==> config.mk <==
export PLATFORM = ihp-sg13g2
export DESIGN_NAME = sb_irq_ctrl
export DESIGN_NICKNAME = d
export VERILOG_FILES = /design/src/rtl/sb_irq_ctrl.sv
export SDC_FILE = /design/constraint.sdc
export NUM_CORES = 1
export LEC_CHECK = 0
export ABC_AREA = 1
export BUFFER_PORTS_ARGS = -buffer_cell sg13g2_buf_2
export CAP_MARGIN = 40
export CORE_MARGIN = 35
export CORE_UTILIZATION = 50
export DETAILED_ROUTE_END_ITERATION = 10
export PLACE_DENSITY = 0.83
export SLEW_MARGIN = 20
export SYNTH_ARGS = -nofsm -noshare
export SYNTH_HDL_FRONTEND = slang
export SYNTH_SLANG_ARGS = --single-unit
==> constraint.sdc <==
create_clock -name clk_i -period 2.7 [get_ports clk_i]
set_input_delay 0.135 -clock clk_i [delete_from_list [all_inputs] [get_ports clk_i]]
set_output_delay 0.135 -clock clk_i [all_outputs]
set_load 0.01 [all_outputs]
==> src/rtl/sb_irq_ctrl.sv <==
// System-bus interrupt controller: pending/mask registers, lowest-index-wins arbitration and a
// single outstanding interrupt to the core. Define SB_IRQ_CTRL_EDGE_EN for rising-edge capture.
module sb_irq_ctrl #(
    parameter int unsigned N_IRQ      = 16,
    parameter logic [31:0] CAUSE_BASE = 32'h8000_0010
) (
    input  logic             clk_i,
    input  logic             rst_i,
    input  logic             req_i,
    input  logic             write_enable_i,
    input  logic [31:0]      addr_i,
    input  logic [31:0]      write_data_i,
    output logic [31:0]      read_data_o,
    output logic             ready_o,
    input  logic [N_IRQ-1:0] irq_req_i,
    input  logic             irq_ret_i,
    output logic             irq_o,
    output logic [31:0]      irq_cause_o,
    output logic [N_IRQ-1:0] irq_ack_o
);

    localparam logic [31:0] AddrPending = 32'h0000_0000;
    localparam logic [31:0] AddrMask    = 32'h0000_0004;
    localparam logic [31:0] AddrActive  = 32'h0000_0008;
    localparam logic [31:0] AddrSwtrig  = 32'h0000_000C;
    localparam logic [31:0] AddrSoftrst = 32'h0000_0024;

    typedef enum logic {StIdle, StActive} state_e;

    state_e           state_q;
    logic [N_IRQ-1:0] pending_q;
    logic [N_IRQ-1:0] mask_q;
    logic [N_IRQ-1:0] ack_q;
    logic [4:0]       id_q;
    logic             irq_q;
    logic [31:0]      cause_q;

    logic             wr_en;
    logic             wr_pending;
    logic             wr_mask;
    logic             wr_swtrig;
    logic             wr_softrst;
    logic [N_IRQ-1:0] wdata_lines;
    logic [N_IRQ-1:0] w1c_lines;
    logic [N_IRQ-1:0] set_lines;
    logic [N_IRQ-1:0] capture;
    logic [N_IRQ-1:0] eligible;
    logic [N_IRQ-1:0] take;
    logic [N_IRQ-1:0] pending_d;
    logic             win_valid;
    logic [4:0]       win_id;
    logic             unused_wdata;

    assign wr_en       = req_i & write_enable_i;
    assign wr_pending  = wr_en & (addr_i == AddrPending);
    assign wr_mask     = wr_en & (addr_i == AddrMask);
    assign wr_swtrig   = wr_en & (addr_i == AddrSwtrig);
    assign wr_softrst  = wr_en & (addr_i == AddrSoftrst);
    assign wdata_lines = write_data_i[N_IRQ-1:0];
    assign unused_wdata = ^write_data_i;

`ifdef SB_IRQ_CTRL_EDGE_EN
    logic [N_IRQ-1:0] req_hist_q;

    // History starts at 0 so a line already high out of reset still pends once.
    always_ff @(posedge clk_i) begin
        if (rst_i || wr_softrst) begin
            req_hist_q <= '0;
        end else begin
            req_hist_q <= irq_req_i;
        end
    end

    assign capture = irq_req_i & ~req_hist_q;
`else
    assign capture = irq_req_i;
`endif

    assign eligible = pending_q & mask_q;

    // Scan downwards so the lowest eligible index is the last one written.
    always_comb begin
        win_valid = 1'b0;
        win_id    = '0;
        for (int i = int'(N_IRQ) - 1; i >= 0; i--) begin
            if (eligible[i]) begin
                win_valid = 1'b1;
                win_id    = 5'(i);
            end
        end
    end

    assign take      = (state_q == StIdle && win_valid) ? (N_IRQ'(1) << win_id) : '0;
    assign w1c_lines = wr_pending ? wdata_lines : '0;
    assign set_lines = capture | (wr_swtrig ? wdata_lines : '0);
    // Sets are OR-ed in last so they win over a same-cycle W1C or take.
    assign pending_d = (pending_q & ~take & ~w1c_lines) | set_lines;

    always_ff @(posedge clk_i) begin
        if (rst_i || wr_softrst) begin
            state_q   <= StIdle;
            pending_q <= '0;
            mask_q    <= '0;
            ack_q     <= '0;
            id_q      <= '0;
            irq_q     <= 1'b0;
            cause_q   <= '0;
        end else begin
            pending_q <= pending_d;
            ack_q     <= take;
            if (wr_mask) begin
                mask_q <= wdata_lines;
            end
            case (state_q)
                StIdle: begin
                    if (win_valid) begin
                        state_q <= StActive;
                        id_q    <= win_id;
                        irq_q   <= 1'b1;
                        cause_q <= CAUSE_BASE + 32'(win_id);
                    end
                end
                StActive: begin
                    if (irq_ret_i) begin
                        state_q <= StIdle;
                        id_q    <= '0;
                        irq_q   <= 1'b0;
                        cause_q <= '0;
                    end
                end
                default: begin
                    state_q <= StIdle;
                end
            endcase
        end
    end

    always_comb begin
        read_data_o = '0;
        case (addr_i)
            AddrPending: read_data_o = 32'(pending_q);
            AddrMask:    read_data_o = 32'(mask_q);
            AddrActive:  read_data_o = {irq_q, 26'b0, id_q};
            default:     read_data_o = '0;
        endcase
    end

    assign ready_o     = req_i;
    assign irq_o       = irq_q;
    assign irq_cause_o = cause_q;
    assign irq_ack_o   = ack_q;

endmodule

* Yosys cells after proc, flatten, opt, wreduce, memory -nomap -nowiden
Index checks and enable logic that the tools add are counted.
** Operators by class
- $add $sub $neg :: 1
- Multipliers :: 0
- Div/mod/pow operators :: 0
- Order comparisons :: 0
- Equality and inequality tests :: 6
- Shift-type cells :: 1
- Multiplexer cells :: 48
- Bitwise logic cells :: 13
- Reductions and logical operators :: 4
** Operators with widths (number)
- case mux 32 bit (3 select lines) :: 1
- 2-to-1 mux 5 bit :: 17
- equality test 32 x 4 -> 1 bit (second input constant) :: 2
- 2-to-1 mux 32 bit :: 2
- case mux 32 bit (2 select lines) :: 1
- bitwise AND 16 bit :: 3
- 2-to-1 mux 16 bit :: 3
- adder 32 x 5 -> 32 bit (first input constant) :: 1
- equality test 32 x 3 -> 1 bit (second input constant) :: 1
- equality test 32 x 6 -> 1 bit (second input constant) :: 1
- zero test 32 bit :: 1
- NOT 16 bit :: 2
- bitwise OR 16 bit :: 2
- 2-to-1 mux 1 bit :: 20
- << shifter 1 x 5 -> 16 bit (first input constant) :: 1
- case mux 5 bit (2 select lines) :: 1
- bitwise AND 1 bit :: 5
- 2-to-1 mux 4 bit :: 1
- != test 2 bit (second input constant) :: 2
- case mux 1 bit (2 select lines) :: 2
- AND reduction 2 bit :: 1
- logical AND 1 bit :: 1
- logical OR 1 bit :: 1
- NOT 1 bit :: 1
** Storage, ports and cells
- Register bits after elaboration :: 87
- Latch bits :: 0
- Bits in writable memories :: 0
- Memory bits (read-only) :: 0
- Bits of input ports :: 85
- Output and inout port bits :: 82
- Logic and storage cells :: 80
- Memories kept :: 0

* Logic depth before layout (Yosys ltp)
Gate-level depths: netlist of the first run.
- Depth after elaboration :: 23
- Gate-level depth with buffers :: 20
- Mapped depth without buffers :: 20

* Worst setup path before layout of the first run
OpenSTA, ideal clock, no wires.
- Kind :: reg-to-reg
- From :: reg mask_q[15]
- To :: reg pending_q[11]
- Library setup time :: 0.123 ns
- Arrival :: 1.137 ns
- Data required time :: 2.577 ns
- Setup slack :: 1.440 ns
- Stages on the path, launching flop included :: 20
- Path buffers :: 0
- Period minus slack after synthesis :: 1.260 ns
- Cell sequence :: dfrbpq_1 nand2_2 inv_1 nand2_1 nand2_1 nand2_1 nand2_1 nand2_1 nand2_1 nand2_1 nand2_1 nand2_1 nand2_1 nand2_1 nand2_1 nand2_2 a21oi_2 nand4_1 nand2_1 a21oi_1
** Between the ends
- Longest elaborated chain between the ends :: 23
- Elaborated cells on any way between the ends :: 40
- Those cells by class :: shift (1); mux (33); bitwise (5); reduce/logical (1)
** Ends and longest elaborated chain
- start: declaration :: RTL line 32 : logic [N_IRQ-1:0] mask_q;
- start signal: assignment :: RTL line 112 : mask_q <= wdata_lines;
- bitwise AND 16 bit (*) :: RTL line 79 : assign eligible = pending_q & mask_q;
- 2-to-1 mux 4 bit or 2-to-1 mux 1 bit (tied branches) :: RTL line 86 : if (eligible[i]) begin
- 2-to-1 mux 5 bit or 2-to-1 mux 1 bit (tied branches) (15 in a row) :: RTL line 86
- << shifter 1 x 5 -> 16 bit or logical AND 1 bit (tied branches) :: RTL line 93 : assign take = (state_q == StIdle && win_valid) ? (N_IRQ'(1) << win_id) : '0;
- 2-to-1 mux 16 bit (*) :: RTL line 93
- NOT 16 bit (*) :: RTL line 97 : assign pending_d = (pending_q & ~take & ~w1c_lines) | set_lines;
- bitwise AND 16 bit (*) (2 in a row) :: RTL line 97
- bitwise OR 16 bit (*) :: RTL line 97
- end signal: assignment :: RTL line 109 : pending_q <= pending_d;
- end: declaration :: RTL line 31 : logic [N_IRQ-1:0] pending_q;
Every way passes the cells marked *; elsewhere a longest branch is shown, timed or not.
A chain may end at the register's enable or synchronous reset.

* Worst setup path after layout of the first run
- From :: reg mask_q[15]
- To :: reg pending_q[13]
The elaborated chain is that of the path after synthesis.

==> results of run 1 <==
[cells in the final DEF (no fill, tap or decap), drive strengths merged]
cell | Yosys | final
buf | 57 | 144
nand2 | 85 | 85
a21oi | 74 | 74
inv | 53 | 55
dfrbpq | 54 | 54
tiehi | 1 | 54
tielo | 1 | 41
o21ai | 34 | 34
nor2 | 33 | 33
nand4 | 18 | 18
nor4 | 6 | 6
a22oi | 4 | 4
nor2b | 2 | 2
nor3 | 2 | 2
nand3b | 1 | 1
and2 | 1 | 1
nand3 | 1 | 1
nand2b | 1 | 1
[final cells by class]
type                    instances  area [um2]  area share, %
clock buffers                   9       130.6          1.792
clock inverters                 2       10.89         0.1493
inverters                      53       292.1          4.007
multi-input cells             262        2344          32.16
flip-flops and latches         54        2645          36.29
tie cells                      95       689.5          9.457
repair buffers                135        1178          16.15
[power by group through the flow]
stage / Clock, mW / Sequential [mW] / Combinational, mW
finish: 0.296 / 1.10 / 0.105
global route: 0.326 / 1.10 / 0.119
CTS: 0.301 / 1.10 / 0.0975
detailed placement: 0 / 1.11 / 0.0973
global placement: 0 / 1.11 / 0.0939
floorplan: 0 / 1.11 / 0.0626
[registers in the layout, indices dropped and copies added (netlist names)]
name,cells
state_q,1
irq_ack_o,16
irq_cause_o,2
id_q,3
pending_q,16
mask_q,16
[Yosys cell counts (all sizes together)]
cell | number | area, um2
a21oi | 74 | 736.6
a22oi | 4 | 43.39
and2 | 1 | 9.072
buf | 57 | 448.2
dfrbpq | 54 | 2645
inv | 53 | 292.1
nand2 | 85 | 631.4
nand2b | 1 | 9.072
nand3 | 1 | 9.072
nand3b | 1 | 12.70
nand4 | 18 | 196.0
nor2 | 33 | 257.6
nor2b | 2 | 18.14
nor3 | 2 | 25.40
nor4 | 6 | 87.09
o21ai | 34 | 308.4
tiehi | 1 | 7.258
tielo | 1 | 7.258
[path summary, 6_finish.rpt]
path | start | to | slack, ns | depth (start not counted)
max | mask_q[15] | pending_q[13] | 0.96 | 20
max reg2reg | mask_q[15] | pending_q[13] | 0.96 | 20
min | write_data_i[15] | mask_q[15] | 0.08 | 3
min reg2reg | id_q[2] | id_q[2] | 0.34 | 2
[through the flow]
stage          cell area [um2]  cells  utilization, %
2_1_floorplan             6419    521               -
3_3_place_gp              7149    599           65.44
3_5_place_dp              7149    599           65.44
4_1_cts                   7290    610           66.73
5_1_grt                   7290    610           66.73
6_report                  7290    610           66.73
[kinds of logic after synthesis]
kind of cell	Yosys count	share of synthesized area (%)
other cells	2	0.2527
compound gates	112	18.95
buf+inv	110	12.89
simple gates	150	21.86
flops	54	46.05
[worst max-delay path, delay by kind of cell (launching register included)]
kind	cells	cell delay [ns]
and+or+nand+nor	16	1.02
buffers and inverters	2	0.21
DFF	1	0.21
AOI/OAI and AO/OA	2	0.18
[layer usage]
| metal | up-vias | wire length [um] |
|---|---|---|
| Metal1 | 1670 | - |
| Metal2 | 1407 | 9296 |
| Metal3 | 104 | 6944 |
| Metal4 | 2 | 493 |
| Metal5 | - | 9 |
==> flow_results.org, run 1 <==
** Power and ir drop
- Sequential fraction of design power :: 73.3%
- Power spread over the standard cell area amounts to 205.4 nW/um2.
- Pint :: 1.256 mW
- IR analysis of the VDD net gives a maximum drop of 2.605 mV.
- After layout, the design draws a total of 1.497 mW.
- Switching fraction of total power :: 16.07%
- Clock network fraction of total power :: 19.7%
- Comb power frac :: 7.0%
- P_sw :: 0.2407 mW
- Leakage power summed over all cells :: 254.9 nW

** Setup path
- The setup path with the least slack is of type register to register.
- Startpoint types :: register
- Cell type with the highest occurrence count on the critical path :: sg13g2_nand2_1
- Among all stages on the critical path, the largest delay is contributed by sg13g2_nand4_1.
- Data arrives at the worst endpoint at 1.85 ns.
- Cells along the critical path :: nand2_2 > inv_1 > nand2_1 > nand2_1 > nand2_1 > nand2_1 > nand2_1 > nand2_1 > nand2_1 > nand2_1 > nand2_1 > nand2_1 > nand2_1 > nand2_1 > nand2_2 > a21oi_2 > buf_1 > nand4_1 > nand2_1 > a21oi_1
- Data on the critical path is required at its endpoint by 2.81 ns.
- Largest stage delay on the critical path :: 0.23 ns
- Largest driver fanout on the critical path :: 7
- STA classifies the critical path endpoint as a register.

** Global route
- GRT Metal2 Usage :: 18.35%
- Entering global routing, the biggest net connects 9 pins.
- Most utilized layer in the global route result :: Metal2
- Metal4 usage :: 0.09852%
- For this run, global-route usage on Metal3 was measured as 10.57%.
- The first global-routing pass estimated 23.98 mm of wire.
- Grt total ovfl :: 0
- The via count of the first global-routing pass was 3273.
- The initial antenna violation count was 0.
- Global router's overall resource usage :: 7.043%

** Placed design
- Placer congestion estimate :: 0.5623
- Summed over all nets, the half-perimeter wirelength after detailed placement is 14.64 mm.
- Timing analysis after detailed placement gives a worst setup slack of 1.001 ns.
- Port buffer count :: 109

** Clock tree
- CTS Root Buffer Type :: sg13g2_buf_4
- TritonCTS created 9 clock buffers.
- Clock-pin slew was measured on the worst setup and hold paths at 0.05 ns.
- H-tree depth reported by CTS :: 3
- Counting every sink on the clock net gives 54.
- After clock tree synthesis, the setup repair step added 0 buffers.
- Clock tree from TritonCTS :: done
- Clock latency on the worst-skew pair, taken at its later pin, is 0.24 ns.
- In this run, post-CTS repair resized a total of 0 instances.
- Post-CTS Hold Fix Bufs :: 0
- The longest clock path from root to sink contains 2 buffers.

** Drt
- The final layout contains routed wiring with a total length of 16.74 mm.
- Initial DRC count :: 159
- Before antenna repair, the detailed router went through 5 iterations.
- Antenna Violating Nets Remaining :: 0
- Average wire length per cell after detail routing :: 27.45 um
- In the routed design, unresolved DRC markers number 0.
- Total vias in the final route :: 3183
- Using the TritonRoute via totals, the vias-per-cell ratio works out to 5.218.

** Floorplanning
- Tapcell Cnt :: 0
- Die Span Y :: 177.2 um
- Die area :: 31390 um2
- Effective utilization at floorplan :: 52.58%
- The initialized floorplan defines 27 standard-cell rows.
- During I/O placement, the number of pins put on the boundary was 167.
- Floorplan die width :: 177.2 um
- Core Region :: 10920 um2

** Timing
- Share of the cycle needed by the critical path after routing :: 64.37%
- Setup repair after global routing left no endpoint under its margin.
- Setup violations remaining at the end of the flow were counted as 0.
- Total Negative Setup Slacks :: 0 ns
- The count of final hold-check violations came to 0.
- Final hold analysis gives a worst-case slack of 0.07691 ns.
- Across the routed clock network, the largest skew measured is 0.005793 ns.
- Final worst path period need :: 1.738 ns
- Setup slack on the critical path of the routed design comes to 0.9619 ns.
- The max-slew violation count came to 0.
- Max-fanout violation count :: 0
- Worst Max-Slew Pin Slew :: 0.2653 ns
- For this run, the top clock speed supported by timing is 575.3 MHz.
- Measured against its own limit, the worst slew margin works out to 89.42%.

** Flow run
- The tool flagged a number of max-cap violations equal to 0.

** Min path
- Worst min-delay path class :: primary input to register

** Logic synthesis
- Sequential element share of the synthesized area :: 46.05%
- Instance count of the mapped netlist :: 428
- Number of flip-flops and latches in the synthesized netlist :: 54
- Average size of a mapped cell :: 13.42 um2
- Yosys warnings :: 1
- The netlist uses 27 different library cells.
- Post-Synthesis Cell Area :: 5744 um2

** Layout
- Fraction of final layout cells sized beyond drive strength 1 :: 23.61%
- For this run, the post-layout net count is 695.
- Area growth from synthesis to final layout :: 26.91%
- Number of antenna cells inserted :: 0
- Number of fill cells :: 604

** Status
- The flow ran to the end, and the final reports show no timing, DRC or antenna violations.
Note: power is estimated with default switching activity, not from simulation.
==> run 2, diff against run 1 <==
- CORE_UTILIZATION: 50 -> 49
- PLACE_DENSITY: 0.83 -> 0.82
- clock period: 2.7 -> 1.68 ns (I/O delays scaled with it)
==> run 2 against run 1 <==
Power up 61%. Sequential share of layout area down 0.36 points. First-iteration DRC count up 29%. Hold slack worse by 0.044 ns. Combinational power up 62%. Via count about the same. Sequential power up 60%. Non-clock buffer count up 8. Utilization up 0.21 points. Flip-flop and latch count unchanged. Register-to-register slack worse by 0.81 ns. Clock skew up 0.0021 ns. Largest cell class unchanged. Largest power group unchanged.
==> flow_results.org, run 2 (synthesis gave the netlist of run 1 again) <==
** Global route
- The via count of the first global-routing pass was 3113 (-4.9%).
- Global router's overall resource usage :: 6.937% (-0.11 points)
- The global-route wire length before repair came to 23.60 mm (-1.6%).
- Grt total ovfl :: 0 (unchanged)
- The pin count of the biggest net entering global routing is 9 (unchanged).
- The initial antenna violation count is 0 (unchanged).

** Floorplanning
- The number of cell rows was 27 (unchanged).
- Tapcell Cnt :: 0 (unchanged)
- Die Span Y :: 178.3 um (+0.62%)
- The number of top-level pins is 167 (unchanged).
- The core area came to 11020 um2 (+0.90%).
- The initial cell density of the core is 52.12% (-0.47 points).
- Floorplan die width :: 178.3 um (+0.62%)
- Die area :: 31780 um2 (+1.2%)

** Layout
- The utilization after layout is 66.95% (+0.21 points).
- Area growth from synthesis to final layout :: 28.46%
- # nets final :: 703 (+1.2%)
- Number of antenna cells inserted :: 0 (unchanged)
- The final non-filler cell area is 7379 um2 (+1.2%).
- Top library cells by usage in the layout, fill and taps aside :: 111 x sg13g2_buf_2, 79 x sg13g2_nand2_1, 62 x sg13g2_a21oi_1
- Leaving out fill and tap cells, the most frequent cell in the layout is sg13g2_buf_2.
- Fraction of final layout cells sized beyond drive strength 1 :: 24.76% (+1.2 points)

** Timing
- The final critical delay including setup and external delays is 1.526 ns (-0.2117 ns).
- The max-slew violation count came to 0 (unchanged).
- Max-fanout violation count :: 0 (unchanged)
- The final total negative setup slack was 0 ns (unchanged).
- Worst Max-Slew Pin Slew :: 0.2440 ns (-0.02130 ns)
- The final clock skew was 0.007893 ns (+0.002100 ns).
- Share of the cycle needed by the critical path after routing :: 90.86% (+26 points)
- Setup repair after global routing could not meet its margin everywhere.
- Count of final hold-check violations :: 0 (unchanged)
- The setup violation total in the final timing report came to 0 (unchanged).
- Worst slew margin relative to its limit :: 90.27% (+0.85 points)
- The worst setup slack after layout was 0.1536 ns (-0.8083 ns).
- Achievable frequency :: 655.1 MHz (+14%)

** Setup path
- Endpoint of the most critical setup path :: pending_q[7]
- The worst setup path is captured at a register.
- Largest driver fanout on the critical path :: 8 (+1)
- Worst reg2reg path depth :: 20 (unchanged)
- The worst reg-to-reg setup slack is 0.15 ns (-0.81 ns).
- The data arrival time of the worst path came to 1.63 ns (-0.22 ns).
- The critical path in this run is classified as register to register.
- In this run the worst setup path begins at mask_q[15].
- R2R Path End :: pending_q[7]
- The required time of the worst setup path is 1.79 ns (-1.02 ns).
- Reg-to-Reg Start :: mask_q[15]
- STA classifies the critical path startpoint as a register.

** Placed design
- Setup Slack @ Placement :: 0.1363 ns (-0.8644 ns)
- The sum of net half-perimeters after detailed placement was 14.56 mm (-0.60%).
- Port buffer count :: 109 (unchanged)
- The cell area after placement is 7163 um2 (+0.20%).
- The final RePlAce weighted congestion came to 0.5551 (-1.3%).

** Clock tree
- The clock latency of the later-clocked register in the worst-skew pair came to 0.23 ns (about the same).
- The buffer depth of the longest clock path was 2 (unchanged).
- The clock edge transition at the registers on the reported setup and hold paths came to 0.05 ns (about the same).
- CTS placed an instance of sg13g2_buf_4 at the clock tree root.
- H-tree depth reported by CTS :: 3 (unchanged)
- Clock tree from TritonCTS :: done
- The clock sink total is 54 (unchanged).
- Number of clock buffers inserted by TritonCTS :: 9 (unchanged)

** Power and ir drop
- Power density over cell area :: 325.9 nW/um2 (+59%)
- Leakage power summed over all cells :: 254.3 nW (-0.24%)
- Worst ir drop on vdd :: 3.504 mV (+35%)
- Power, Total :: 2.405 mW (+61%)

** Flow run
- The max-cap violation count is 0 (unchanged).

** Drt
- The initial DRC count was 205 (+29%).
- The routed via count divided by cell count came to 5.149 (-1.3%).
- Antenna Violating Nets Remaining :: 0 (unchanged)
- The wire length reported by the detailed router is 16.68 mm (-0.40%).
- Total vias in the final route :: 3182 (-0.031%)
- Average wire length per cell after detail routing :: 26.98 um (-1.7%)
- The number of remaining DRC errors is 0 (unchanged).
- The total iterations of the first detailed-routing run was 4 (-1).

** Status
- Status :: finished, final reports clean

** Min path
- Worst min-delay path class :: primary input to register
run 2: how the worst min path moves through the flow:
stage	from	end	slack, ns	cells past startpoint
floorplan	write_data_i[0]	mask_q[0]	0.18	2
global placement	write_data_i[15]	mask_q[15]	0.27	3
detailed placement	write_data_i[2]	mask_q[2]	0.27	3
CTS	write_data_i[2]	mask_q[2]	0.02	3
global route	write_data_i[12]	mask_q[12]	0.006	3
finish	write_data_i[2]	mask_q[2]	0.03	3
run 2: area by class of cell:
cell class	instances	area [um2]
Clock buffer	9	130.6
Clock inverter	2	10.89
Fill cell	610	3643
Inverter	53	292.1
Multi-Input combinational cell	262	2351
Sequential cell	54	2651
Tie cell	95	689.5
Timing Repair Buffer	143	1254
run 2: worst max-delay path, cell delays in order, from the launching register on:
cell             delay [ns]
sg13g2_dfrbpq_2        0.20
sg13g2_nand2_2         0.06
sg13g2_inv_1           0.03
sg13g2_nand2_1         0.04
sg13g2_nand2_1         0.03
sg13g2_nand2_1         0.05
sg13g2_nand2_1         0.04
sg13g2_nand2_1         0.05
sg13g2_nand2_1         0.05
sg13g2_nand2_2         0.05
sg13g2_nand2_1         0.04
sg13g2_nand2_1         0.05
sg13g2_nand2_1         0.04
sg13g2_nand2_1         0.05
sg13g2_nand2_1         0.04
sg13g2_nand2_2         0.06
sg13g2_a21oi_2         0.15
sg13g2_buf_1           0.12
sg13g2_nand4_1         0.13
sg13g2_nand2_1         0.06
sg13g2_a21oi_1         0.07
run 2: metrics by stage:
stage	cells	hold slack (ns)
5_1_grt	618	0.005991
6_report	618	0.03282
3_5_place_dp	600	0.2737
3_3_place_gp	600	0.2696
2_1_floorplan	521	0.1828
4_1_cts	611	0.02383
run 2: power breakdown:
part	internal (mW)	switching (mW)
clock	0.201	0.268
combinational	0.0636	0.106
sequential	1.76	0.00929
run 2: routing by layer:
layer | vias to the layer above | GRT usage, % | wire length (um)
Metal4 | 0 | 0 | 609
Metal5 | - | 0 | 0
Metal3 | 100 | 10.05 | 6664
Metal1 | 1686 | - | -
Metal2 | 1396 | 18.62 | 9401
run 2: what timing repair did:
| item | 4_1_cts | 5_1_grt |
|---|---|---|
| setup buffers | 0 | 7 |
| endpoints found under the setup margin | 0 | 28 |
| hold buffers | 0 | 0 |
| resized for setup | 0 | 5 |
==> run 3, diff against run 2 <==
- CORE_MARGIN: 35 -> 25
- PLACE_DENSITY: 0.82 -> unset
- PLACE_DENSITY_LB_ADDON: unset -> 0.25
==> run 3 against run 2 <==
Global-route usage rose by 1.3 points. Routed wire length fell by 8.0%. Hold slack got worse by 0.0068 ns. Maximum frequency fell by 4.6%. Final cell count rose by 0.16%. Count of clock-buffer cells in the layout did not move. Clock power rose by 2%. Die area fell by 21%. Critical path type unchanged.
==> flow_results.org, run 3 (synthesis gave the netlist of run 1 again) <==
** Status
- Status :: finished, final reports clean

** Global route
- The layer flagged by global routing as most heavily used is Metal2.
- The total overflow reported by the global router was 0 (unchanged).
- Maximum number of pins on one net before global-route repair :: 9 (unchanged)
- Global router's overall resource usage :: 8.208% (+1.3 points)
- The global-route track usage on Metal4 is 0% (unchanged).
- The global-route wire length before repair is 22.19 mm (-6.0%).
- Metal3 usage :: 11.76% (+1.7 points)
- The initial antenna violation count is 0 (unchanged).
- Via count of the first global-routing pass :: 3108 (-0.16%)
- The global routing Metal2 resource utilization was 22.33% (+3.7 points).

** Floorplanning
- The initial cell density of the core was 50.48% (-1.6 points).
- Core Region :: 11380 um2 (+3.2%)
- The number of cell rows came to 28 (+3.7%).
- Floorplan die width :: 158.3 um (-11%)
- Tapcell Cnt :: 0 (unchanged)
- Die area :: 25050 um2 (-21%)
- Die Span Y :: 158.3 um (-11%)
- The number of top-level pins is 167 (unchanged).

** Timing
- Achievable frequency :: 625.0 MHz (-4.6%)
- Max-slew violations :: 0 (unchanged)
- Count of final hold-check violations :: 0 (unchanged)
- Max-fanout violation count :: 0 (unchanged)
- The post-route clock period utilization was 95.24% (+4.4 points).
- Post-route clock skew :: 0.004297 ns (-0.003595 ns)
- The final total negative setup slack is 0 ns (unchanged).
- The final critical delay including setup and external delays was 1.600 ns (+0.07361 ns).
- The setup violation total in the final timing report is 0 (unchanged).
- The worst slew slack as a fraction of its limit came to 90.53% (+0.26 points).
- The worst-margin pin slew was 0.2376 ns (-0.006459 ns).

** Layout
- # nets final :: 704 (+0.14%)
- The final non-filler cell area was 7428 um2 (+0.66%).
- The final antenna diode count is 0 (unchanged).
- The ratio of cells with drive above 1 in the final layout was 26.17% (+1.4 points).
- The area used by multi-input combinational logic is 2384 um2 (+1.4%).
- Top library cells by usage in the layout, fill and taps aside :: 111 x sg13g2_buf_2, 71 x sg13g2_nand2_1, 62 x sg13g2_a21oi_1
- Number of fill cells :: 653 (+7.0%)
- The utilization after layout is 65.27% (-1.7 points).
- Post-route non-filler standard cell count :: 619 (+0.16%)
- Commonest non-fill, non-tap cell in the layout :: sg13g2_buf_2
- Area growth from synthesis to final layout :: 29.31%
- The sequential cell area in the final layout came to 2649 um2 (about the same).

** Setup path
- Buffer and inverter count on the worst path :: 3 (+1)
- STA classifies the critical path startpoint as a register.
- Cells along the critical path :: nand2_2 > inv_2 > nand2_2 > nand2_2 > nand2_2 > nand2_2 > nand2_2 > nand2_2 > nand2_2 > nand2_2 > nand2_2 > nand2_2 > nand2_1 > nand2_1 > nand2_2 > a21oi_2 > buf_2 > nand4_1 > buf_1 > nor2_2
- Number of logic stages on the critical path including buffering :: 20 (unchanged)
- The worst register-to-register path begins at mask_q[15].
- On the critical path, the stage with the largest delay is an instance of sg13g2_dfrbpq_2.
- The required time of the worst setup path came to 1.80 ns (about the same).
- The worst reg-to-reg setup slack came to 0.08 ns (-0.07 ns).
- Arr. time, crit path :: 1.72 ns (+0.09 ns)
- Crit-path leading delay family :: simple AND/OR/NAND/NOR gates
- The maximum fanout along the worst path was 7 (-1).
- Crit path capture type :: register
- R2R Path End :: irq_ack_o[15]
- Largest stage delay on the critical path :: 0.21 ns (about the same)
- The critical path is of the register to register type.
- Among the stages of the critical path, the cell type that occurs most often is sg13g2_nand2_2.
- The most critical setup path has its startpoint at mask_q[15].
- The most critical setup path has its endpoint at irq_ack_o[15].
- Worst reg2reg path depth :: 20 (unchanged)

** Clock tree
- TritonCTS built the clock tree.
- The TritonCTS buffer count came to 9 (unchanged).
- The clock latency of the later-clocked register in the worst-skew pair is 0.23 ns (about the same).
- The deepest level of the CTS H-tree was 3 (unchanged).
- In this run the clock root is driven by a sg13g2_buf_4.
- Clock transition at the register clock pins on the worst setup and hold paths after CTS :: 0.05 ns (about the same)
- The count of hold-fix buffers inserted at cts was 0 (unchanged).
- Number of sinks driven by the clock tree :: 54 (unchanged)
- The buffer depth of the longest clock path came to 2 (unchanged).

** Placed design
- Sum of net half-perimeters after detailed placement :: 13.12 mm (-9.9%)
- Placer congestion estimate :: 0.5256 (-5.3%)
- Total instance count after detailed placement :: 604 (+0.67%)
- Port buffer count :: 109 (unchanged)
- The cell area after placement is 7210 um2 (+0.66%).

** Min path
- In this run the worst hold path is classified as primary input to register.

** Flow run
- Max-cap check violation count :: 0 (unchanged)

** Power and ir drop
- Worst ir drop on vdd :: 5.528 mV (+58%)
- The ratio of total power to cell area came to 324.4 nW/um2 (-0.45%).
- The standby leakage power is 271.5 nW (+6.8%).

** Drt
- Antenna Violating Nets Remaining :: 0 (unchanged)
- The wire length reported by the detailed router was 15.33 mm (-8.0%).
- The number of remaining DRC errors came to 0 (unchanged).
- Pre-Repair DR Iteration Count :: 4 (unchanged)
- The average wire per cell in the routed design came to 24.77 um (-8.2%).
- The routed via count divided by cell count is 5.121 (-0.54%).
- Initial DRC count :: 189 (-7.8%)
- The via total after detailed routing was 3170 (-0.38%).
[run 3: worst min-delay path by stage]
stage                         start            to  slack [ns]  cells past startpoint
floorplan           write_data_i[0]     mask_q[0]        0.18                      2
global route           irq_req_i[7]  pending_q[7]       0.003                      3
detailed placement  write_data_i[3]     mask_q[3]        0.27                      3
CTS                 write_data_i[3]     mask_q[3]        0.01                      3
finish              write_data_i[3]     mask_q[3]        0.03                      3
global placement    write_data_i[3]     mask_q[3]        0.26                      3
[run 3: layout make-up]
| type | instances | share of cell area, % |
|---|---|---|
| sequential | 54 | 35.66 |
| timing repair buffer | 144 | 17.10 |
| tie | 95 | 9.282 |
| clock buffer | 9 | 1.759 |
| multi-input combinational | 262 | 32.10 |
| inverter | 53 | 3.957 |
| clock inverter | 2 | 0.1466 |
[run 3: power breakdown]
group | internal (mW) | switching (mW)
clock network | 0.202 | 0.279
logic | 0.0635 | 0.102
registers | 1.75 | 0.00878
[run 3: tightest hold or removal path: cells and delay by family]
family | cells | cell delay (ns)
AOI/OAI and AO/OA | 1 | 0.05
buffers and inverters | 2 | 0.10
[run 3: per-layer routing]
| layer | share of wire [%] | wire length [um] | vias up |
|---|---|---|---|
| Metal1 | - | - | 1690 |
| Metal2 | 57 | 8734 | 1391 |
| Metal3 | 40 | 6181 | 89 |
| Metal4 | 2.7 | 417 | 0 |
| Metal5 | 0 | 0 | - |
[run 3: timing repair]
item,4_1_cts,5_1_grt
setup buffers,0,4
gates resized for setup,0,15
setup endpoints to repair,0,23
[run 3: through the flow]
step | setup WS, ns | hold WS (ns) | power, mW
6_report | 0.08001 | 0.02602 | 2.410
5_1_grt | -0.05963 | 0.003260 | 2.488
4_1_cts | 0.03864 | 0.01439 | 2.408
3_5_place_dp | 0.05710 | 0.2667 | 1.944
3_3_place_gp | 0.1512 | 0.2619 | 1.938
2_1_floorplan | 0.4204 | 0.1828 | 1.886
